[config.mk]
export PLATFORM = ihp-sg13g2
export DESIGN_NAME = mcycle_unit
export DESIGN_NICKNAME = d
export VERILOG_FILES = /design/src/rtl/mcycle_unit.sv
export SDC_FILE = /design/constraint.sdc
export NUM_CORES = 1
export LEC_CHECK = 0
export ABC_AREA = 1
export BUFFER_PORTS_ARGS = -buffer_cell sg13g2_buf_2
export CAP_MARGIN = 10
export CORE_UTILIZATION = 55
export DETAILED_ROUTE_END_ITERATION = 10
export PLACE_DENSITY = 0.84
export SLEW_MARGIN = 20
export SYNTH_ARGS = -nofsm -noshare
export SYNTH_HDL_FRONTEND = slang
export SYNTH_SLANG_ARGS = --single-unit
[constraint.sdc]
create_clock -name CLK -period 5.85 [get_ports CLK]
set_input_delay 0.2925 -clock CLK [delete_from_list [all_inputs] [get_ports CLK]]
set_output_delay 0.2925 -clock CLK [all_outputs]
set_load 0.05 [all_outputs]
[src/rtl/mcycle_unit.sv]
// mcycle_unit: iterative shift-add multiply / restoring divide sequencer for MUL, MLA, UMULL, DIV.
// Define MCYCLE_DIV_EN to compile in the divide datapath and divide-by-zero handling.
module mcycle_unit #(
  parameter int WIDTH = 32
) (
  input  logic             CLK,
  input  logic             RESET,
  input  logic             Start,
  input  logic             MCycleOp,
  input  logic             MCAdd,
  input  logic             MCLong,
  input  logic [WIDTH-1:0] Operand1,
  input  logic [WIDTH-1:0] Operand2,
  input  logic [WIDTH-1:0] Operand3,
  output logic [WIDTH-1:0] Result1,
  output logic [WIDTH-1:0] Result2,
  output logic             WriteHi,
  output logic             Busy,
  output logic             Done
);
  localparam int CW = WIDTH > 1 ? $clog2(WIDTH) : 1;
  typedef enum logic [1:0] {IDLE, COMPUTE, ACCUM, DONE} state_t;
  state_t state, nxt;
  logic [CW-1:0] count;
  logic [2*WIDTH-1:0] work, work_nx;
  logic [WIDTH-1:0] opnd, acc, skip_r1, skip_r2;
  logic [WIDTH:0] sum;
  logic add, accept, last, skip;
`ifdef MCYCLE_DIV_EN
  logic is_div, ge;
  logic [WIDTH:0] rem_sh;
  logic [WIDTH-1:0] diff;
  assign skip = MCycleOp && Operand2 == '0;
  assign skip_r1 = '1;
  assign skip_r2 = Operand1;
`else
  assign skip = MCycleOp;
  assign skip_r1 = '0;
  assign skip_r2 = '0;
`endif
  assign accept = Start && (state == IDLE || state == DONE);
  assign last = count == CW'(WIDTH - 1);
  // Multiply keeps the multiplier in the low half; divide keeps remainder:dividend.
  always_comb begin
    sum = {1'b0, work[2*WIDTH-1:WIDTH]} + (work[0] ? {1'b0, opnd} : '0);
    work_nx = {sum, work[WIDTH-1:1]};
`ifdef MCYCLE_DIV_EN
    rem_sh = work[2*WIDTH-1:WIDTH-1];
    ge = rem_sh >= {1'b0, opnd};
    diff = rem_sh[WIDTH-1:0] - opnd;
    if (is_div) work_nx = {ge ? diff : rem_sh[WIDTH-1:0], work[WIDTH-2:0], ge};
`endif
  end
  always_comb begin
    nxt = state;
    case (state)
      IDLE, DONE: nxt = accept ? (skip ? DONE : COMPUTE) : IDLE;
      COMPUTE:    nxt = last ? (add ? ACCUM : DONE) : COMPUTE;
      ACCUM:      nxt = DONE;
      default:    nxt = IDLE;
    endcase
  end
  always_ff @(posedge CLK or posedge RESET) begin
    if (RESET) begin
      state <= IDLE;
      count <= '0;
      work <= '0;
      opnd <= '0;
      acc <= '0;
      add <= 1'b0;
`ifdef MCYCLE_DIV_EN
      is_div <= 1'b0;
`endif
      Result1 <= '0;
      Result2 <= '0;
      WriteHi <= 1'b0;
      Busy <= 1'b0;
      Done <= 1'b0;
    end else begin
      state <= nxt;
      Busy <= nxt == COMPUTE || nxt == ACCUM;
      Done <= nxt == DONE;
      if (accept) begin
        count <= '0;
        work <= {{WIDTH{1'b0}}, MCycleOp ? Operand1 : Operand2};
        opnd <= MCycleOp ? Operand2 : Operand1;
        acc <= Operand3;
        add <= MCAdd && !MCycleOp;
`ifdef MCYCLE_DIV_EN
        is_div <= MCycleOp;
`endif
        WriteHi <= MCLong;
        if (skip) begin
          Result1 <= skip_r1;
          Result2 <= skip_r2;
        end
      end else if (state == COMPUTE) begin
        count <= count + 1'b1;
        work <= work_nx;
        if (last) {Result2, Result1} <= work_nx;
      end else if (state == ACCUM) begin
        Result1 <= Result1 + acc;
      end
    end
  end
endmodule
==> reports/results.ini, run 1 <==
[run_status]
status=complete, no violations

[floorplanning]
taps=0
io_pins=169
die_area_mm2=0.0535
row_count=51
start_util_pct=56.1
die_h_um=231
die_x_um=231
core_area_mm2=0.0378

[setup_path]
slowest_stage=o21ai_1
worstSetupPathType=flop to flop
cp_common_cell=nand2_2
arrival_ns=2.97
critPathMaxFanout=8
required_ns=6.02
r2r_slack_ns=3.05
endpoint_kind=flop
slowest_delay_ns=0.22
crit_path_start_kind=flop

[power_and_ir_drop]
pwr-share-seq_pct=43.7
irDropWorstVdd_mv=8.40
switching_share_pct=35.6
clkPwrFrac_pct=16.5
p_leak_nw=991
power.switching_w=0.00252
p_per_area_mw_per_mm2=292
p_int_w=0.00457
pwr-share-comb_pct=39.8

[global_routing]
grt_pass1_vias=10500
grt_pass1_wl_um=67100
antenna_found_initial=0
overflow=0
grt_max_degree=9
grt_usage_pct=10.3

[place]
port_buffers=168
place.gp.congestion=0.517
placed_cell_area_mm2=0.0228
hpwl_um=34900
dpl.cell_count=1723

[synth]
synth.cell_area_mm2=0.0212
syn_inst=1497
synth.largest_area_cell=dfrbpq_1
synth_most_common_cell=inv_1
synth_common_cells=213 x inv_1, 203 x dfrbpq_1, 195 x nand2_1, 194 x nor2_1, 184 x a21oi_1
ys.flop_type=dfrbpq_1
synth_top_cell_area_share_pct=46.9
avgSynthCellArea_um2=14.2
ys_ff_latch=203
ys_warn_count=1
synth_nets=1599
ys_types=35
ys_seq_area_share_pct=46.9
synthTopCellsByArea=dfrbpq_1 47%, a21oi_1 7.9%, nand2_1 6.7%, nor2_1 6.6%, inv_1 5.5%

[drt]
routedWlPerCell_um=24.4
first_pass_iters=5
routed_wl_um=42800
dr.first_iter.drc_count=691
vias=10800
drc=0
vias_per_cell=6.16
final_antenna_net_count=0

[cells_and_area]
n_antenna_cell=0
syn2layout_area_growth_pct=14.5
fillers=1978
drive_gt1_share_pct=15.2
nNetsFinal=1858
design_area_mm2=0.0243
fin_cells=1757

[cts]
clk_pin_slew_ns=0.03
cts_setup_buffers=0
cts_made_buffers=31
clkSinkCount=203
htree_levels=2
tritoncts=done
clk_latency_ns=0.30
clockBufferDepth=3
cts.repair.resized=0
cts-root-buf=buf_8
hold_buffers=0

[sta]
drv_fanout=0
setup_viol=0
grt_setup_unrepaired=false
worst_pin_slew_ns=0.341
hold_viol_final=0
fin_crit_sh_pct=47.9
timing.fmax_mhz=357
slew_viol_final=0
fin_hold_ws_ns=0.159
fin_skew_ns=0.00796
maxSlewHeadroom_pct=86.4
tns_ns=0
min_period_ns=2.80

[hold_path]
min_path_type=input port to flop

[run]
cap_violations=0

cell type report:
class / count / area, um2 / share of cell area, %
Clock buffer: 34 / 1430 / 5.91
Inverter: 218 / 1210 / 5.00
Timing Repair Buffer: 292 / 2420 / 9.99
Multi-Input combinational cell: 1010 / 9240 / 38.1
Sequential cell: 203 / 9940 / 41.0
final timing paths:
check | startpoint | end | cells after the start
min in group asynchronous | RESET | acc[27] | 2
max in group asynchronous | RESET | work[22] | 7
worst min-delay path | Operand3[5] | acc[5] | 3
worst max-delay path | work[0] | work[63] | 33
worst max register to register | work[0] | work[63] | 33
worst min register to register | count[4] | count[4] | 2
registers in the layout, summed over array words and instances (netlist names):
name,count
Busy,1
Done,1
Result1,32
Result2,32
WriteHi,1
acc,32
add,1
count,5
opnd,32
state,2
work,64
power groups by stage:
| stage | clock network [W] | logic [W] | registers, W |
|---|---|---|---|
| after floorplan | 0 | 0.00187 | 0.00337 |
| final | 0.00117 | 0.00282 | 0.00310 |
| after detailed placement | 0 | 0.00279 | 0.00311 |
| after CTS | 0.00118 | 0.00281 | 0.00310 |
| after global placement | 0 | 0.00269 | 0.00310 |
| after global routing | 0.00123 | 0.00313 | 0.00316 |
metal layers:
metal	share of wire, %	GRT usage [%]	routed length (um)	vias up
Metal5	0.0093	0	4	-
Metal2	50	25.2	21500	4830
Metal1	-	-	-	5595
Metal4	6.3	0.859	2680	4
Metal3	43	16.2	18600	401
cells in the final DEF (no fill, tap or decap):
master	count
nand2b_2	2
nand2_1	195
nand3_1	87
a221oi_1	17
xor2_1	3
or2_2	2
mux2_2	2
or2_1	1
nand4_1	1
a21o_1	2
nor2_1	194
inv_4	2
buf_16	29
and2_1	2
a22oi_1	54
nand2_2	50
o21ai_1	97
nor2b_1	11
nand3b_1	10
buf_1	124
and3_1	13
mux2_1	30
dfrbpq_1	203
inv_8	1
nand2b_1	22
nor2_2	1
nor2b_2	1
buf_2	168
nor3_1	14
inv_2	2
buf_8	5
a21oi_2	2
xnor2_1	13
inv_1	213
a21oi_1	184
cell families after synthesis:
logic type / Yosys count / share of synthesized area, %
AO/OA/AOI/OAI: 356 / 16.2
XOR/XNOR: 16 / 1.10
buffers and inverters: 284 / 9.45
flip-flops: 203 / 46.9
multiplexers: 32 / 2.76
AND/OR/NAND/NOR: 606 / 23.5
stage by stage:
step / utilization (%) / worst slack, ns / power [W]
global route: 64.3 / 2.71 / 0.00752
detailed placement: 60.5 / 3.10 / 0.00590
floorplan: - / 1.91 / 0.00524
global placement: 60.5 / 3.19 / 0.00579
finish: 64.3 / 3.05 / 0.00709
CTS: 64.3 / 3.07 / 0.00709
worst max-delay path: cells and delay by family (launching register included):
kind                   cells  cell delay [ns]
AND/OR/NAND/NOR           27             1.78
flip-flops                 1             0.21
buffers and inverters      2             0.23
AO/OA/AOI/OAI              4             0.43
(Power assumes the default switching activity.)
==> run 2: changes to the inputs <==
clock period = 2.7 ns   (was 5.85 ns; I/O delays follow)
==> reports/results.ini, run 2 (synthesized netlist as in run 1, its figures left out) <==
[run_status]
status=complete, no violations

[global_routing]
grt_usage_pct=10.2
gr-usage-metal4_pct=0.227
grt_max_degree=9
antenna_found_initial=0
grt_pass1_wl_um=66000
overflow=0
grt_pass1_vias=10300
grt_use_metal2_pct=25.8
metal3_usage_pct=15.9
top_usage_layer=Metal2

[cells_and_area]
nNetsFinal=1908
n_antenna_cell=0
regArea_mm2=0.00995
syn2layout_area_growth_pct=17.2
fin_cells=1807
regMostFlops=work
fillers=1929
mostFrequentLayoutCell=inv_1
multi_input_area_mm2=0.00929
largest_reg_flops=64
final_cell_mix=211 x inv_1, 199 x dfrbpq_1, 192 x nor2_1, 186 x nand2_1, 184 x a21oi_1
drive_gt1_share_pct=16.1

[sta]
maxSlewHeadroom_pct=85.7
fin_skew_ns=0.00718
hold_viol_final=0
timing.fmax_mhz=374
fin_crit_sh_pct=99.1
setup_viol=0
fin_hold_ws_ns=0.0206
drv_fanout=0
slew_viol_final=0
min_period_ns=2.68
timing.final.ws_setup_ns=0.0247
worst_pin_slew_ns=0.359

[floorplanning]
row_count=51
io_pins=169
die_area_mm2=0.0535
die_h_um=231
core_area_mm2=0.0378
taps=0
start_util_pct=56.1
die_x_um=231

[setup_path]
r2r_slack_ns=0.02
crit_path_start_kind=flop
slowest_stage=dfrbpq_2
worstSetupPathType=flop to flop
critPathMaxFanout=4
endpoint_kind=flop
slowest_delay_ns=0.22
required_ns=2.87
cp_common_cell=buf_1
arrival_ns=2.85

[place]
hpwl_um=34500
port_buffers=168
dpl.cell_count=1723
dpl_worst_slack_ns=0.0801
place.gp.congestion=0.512

[cts]
cts_made_buffers=31
tritoncts=done
htree_levels=2
clk_latency_ns=0.30
clk_pin_slew_ns=0.03
clkSinkCount=203
clockBufferDepth=3
cts-root-buf=buf_8

[drt]
final_antenna_net_count=0
drc=0
vias=11000
first_pass_iters=5
routedWlPerCell_um=24.3
dr.first_iter.drc_count=767
vias_per_cell=6.09
routed_wl_um=43900

[run]
cap_violations=0

[power_and_ir_drop]
p_per_area_mw_per_mm2=626
p_total_w=0.0156
irDropWorstVdd_mv=9.80
p_leak_nw=966

[hold_path]
min_path_type=input port to flop

run 2: cell types whose count changed in the layout (fill, tap and decap cells not counted), moves of 2 or more:
cell	delta
nand2_1	-9
buf_2	+5
buf_1	+29
dfrbpq_2	+4
inv_1	-2
inv_2	+2
dlygate4sd3_1	+15
nand2_2	+9
nor2_1	-2
dfrbpq_1	-4
nor2_2	+2
run 2: per-stage QoR:
stage / TNS, ns / util (%) / instance area, um2
after global placement: 0 / 60.5 / 22800
after CTS: 0 / 64.4 / 24300
after global routing: -1.50 / 65.8 / 24800
after floorplan: 0 / - / 21200
after detailed placement: 0 / 60.5 / 22800
final: 0 / 65.8 / 24800
run 2: worst paths after layout:
kind / from / end / cells after the start
worst min register to register: work[8] / work[8] / 2
worst max-delay path: work[0] / Result2[4] / 31
worst max register to register: work[0] / Result2[4] / 31
min in group asynchronous: RESET / work[7] / 2
worst min-delay path: Operand1[24] / opnd[24] / 3
max in group asynchronous: RESET / Result2[3] / 5
run 2: cell type report:
| type | count | area share, % |
|---|---|---|
| multi-input combinational | 1010 | 37.4 |
| clock buffer | 34 | 5.77 |
| timing repair buffer | 342 | 11.9 |
| inverter | 218 | 4.90 |
| sequential | 203 | 40.1 |
run 2: where the power goes:
part           internal [W]  total (W)  switching [W]
Combinational       0.00221    0.00629        0.00408
Sequential          0.00611    0.00672       0.000610
Clock               0.00169    0.00255       0.000861
run 2: layer usage:
metal,part of all wire [%],wire [um]
Metal5,0.0023,1
Metal4,5.7,2500
Metal3,43,18700
Metal2,52,22700
run 2: worst max-delay path: cells and delay by family (launching register included):
kind | cells | cell delay (ns)
buffers and inverters | 22 | 1.54
and+or+nand+nor | 7 | 0.63
AOI/OAI and AO/OA | 2 | 0.17
DFF | 1 | 0.22
run 2: timing repair:
| action | CTS | global route |
|---|---|---|
| setup buffers | 0 | 35 |
| setup endpoints to repair | 0 | 21 |
| gates resized for setup | 0 | 19 |
| hold endpoints to repair | 1 | 14 |
| hold buffers | 1 | 14 |
==> run 3: changes to the inputs <==
PLACE_DENSITY = 0.78   (was 0.84)
==> reports/results.ini, run 3 (synthesized netlist as in run 1, its figures left out) <==
[run_status]
status=complete, no violations

[sta]
worst_pin_slew_ns=0.323
min_period_ns=2.62
grt_setup_unrepaired=true
fin_crit_sh_pct=97.1
fin_skew_ns=0.00931
fin_hold_ws_ns=0.0186
hold_viol_final=0
timing.fmax_mhz=382
drv_fanout=0
setup_viol=0
tns_ns=0
maxSlewHeadroom_pct=87.1
slew_viol_final=0

[global_routing]
grt_pass1_wl_um=67700
grt_pass1_vias=10500
overflow=0
grt_max_degree=9
antenna_found_initial=0
grt_usage_pct=10.4

[drt]
first_pass_iters=5
drc=0
routed_wl_um=44200
final_antenna_net_count=0
vias=10800
vias_per_cell=5.97
routedWlPerCell_um=24.3
dr.first_iter.drc_count=748

[place]
place.gp.congestion=0.525
hpwl_um=34900
dpl.cell_count=1733
port_buffers=168

[floorplanning]
taps=0
die_area_mm2=0.0535
die_x_um=231
io_pins=169
core_area_mm2=0.0378
row_count=51
die_h_um=231
start_util_pct=56.1

[power_and_ir_drop]
clkPwrFrac_pct=16.4
power.switching_w=0.00556
irDropWorstVdd_mv=14.5
switching_share_pct=35.7
p_per_area_mw_per_mm2=624
pwr-share-comb_pct=40.6
p_int_w=0.0100
pwr-share-seq_pct=43.0
p_leak_nw=952
p_total_w=0.0156

[cts]
clk_pin_slew_ns=0.03
clkSinkCount=203
clockBufferDepth=3
tritoncts=done
cts-root-buf=buf_8
htree_levels=2
cts_made_buffers=31
clk_latency_ns=0.31

[setup_path]
arrival_ns=2.80
endpoint_kind=flop
crit_family=simple AND/OR/NAND/NOR gates
crit_cells=34
slowest_delay_ns=0.21
critPathMaxFanout=4
crit_path_start_kind=flop
reg2reg_depth=34
cp_common_cell=nand2_2
slowest_stage=dfrbpq_2
required_ns=2.88
cp_num_buf_inv=10
worstSetupPathType=flop to flop

[cells_and_area]
nNetsFinal=1917
largest_reg_flops=64
n_antenna_cell=0
syn2layout_area_growth_pct=18.0
final_cell_mix=212 x inv_1, 199 x dfrbpq_1, 192 x nor2_1, 184 x a21oi_1, 178 x nand2_1
regMostFlops=work
mostFrequentLayoutCell=inv_1
fin_cells=1816
drive_gt1_share_pct=16.6

[run]
cap_violations=0

[hold_path]
min_path_type=input port to flop
hold_path_depth=2

## run 3: cell count changes in the layout (fill, tap and decap cells not counted), sizes merged
cell and delta:
dlygate4sd3 +5, buf +4
## run 3: final timing paths
check	end	start	slack (ns)
min in group asynchronous	acc[23]	RESET	0.12
max reg2reg	work[51]	work[0]	0.08
min	acc[27]	Operand3[27]	0.02
max in group asynchronous	Result2[12]	RESET	1.72
min reg2reg	count[4]	count[4]	0.28
max	work[51]	work[0]	0.08
## run 3: metal layers
layer   part of all wire, %  GRT usage (%)  vias up  routed length, um
Metal2                   52           26.1     4805              23000
Metal5               0.0068              0        -                  3
Metal1                    -              -     5708                  -
Metal3                   43           16.4      323              19000
Metal4                  4.9          0.195        4               2170
## run 3: area by class of cell
type,count,area (um2)
fillers,1938,12800
clock buffers,34,1430
flip-flops and latches,203,9950
multi-input cells,1010,9330
repair buffers,351,3060
inverters,218,1220
## run 3: power groups by stage
stage	clock (W)	combinational (W)	sequential (W)
global route	0.00268	0.00700	0.00685
CTS	0.00257	0.00611	0.00672
detailed placement	0	0.00607	0.00674
finish	0.00256	0.00633	0.00671
global placement	0	0.00587	0.00670
floorplan	0	0.00404	0.00728
## run 3: stage by stage
stage               setup WS (ns)  utilization, %  cell area (um2)
finish                     0.0794            66.2            25000
CTS                        0.0138            64.7            24400
detailed placement         0.0169            60.7            22900
global route              -0.0822            66.2            25000
global placement            0.124            60.7            22900
floorplan                   0.302               -            21200
## run 3: repair_timing
action                                  4_1_cts  5_1_grt
endpoints found under the setup margin        0       20
hold endpoints to repair                      6       14
setup buffers                                 0       29
resized for setup                             0       30
hold buffers                                  6       14
## run 3: worst reg2reg max path, delay by kind of cell (launching register included)
family	cells	stage delay, ns
and+or+nand+nor	21	1.42
buffers and inverters	10	0.63
DFF	1	0.21
AOI/OAI and AO/OA	3	0.23
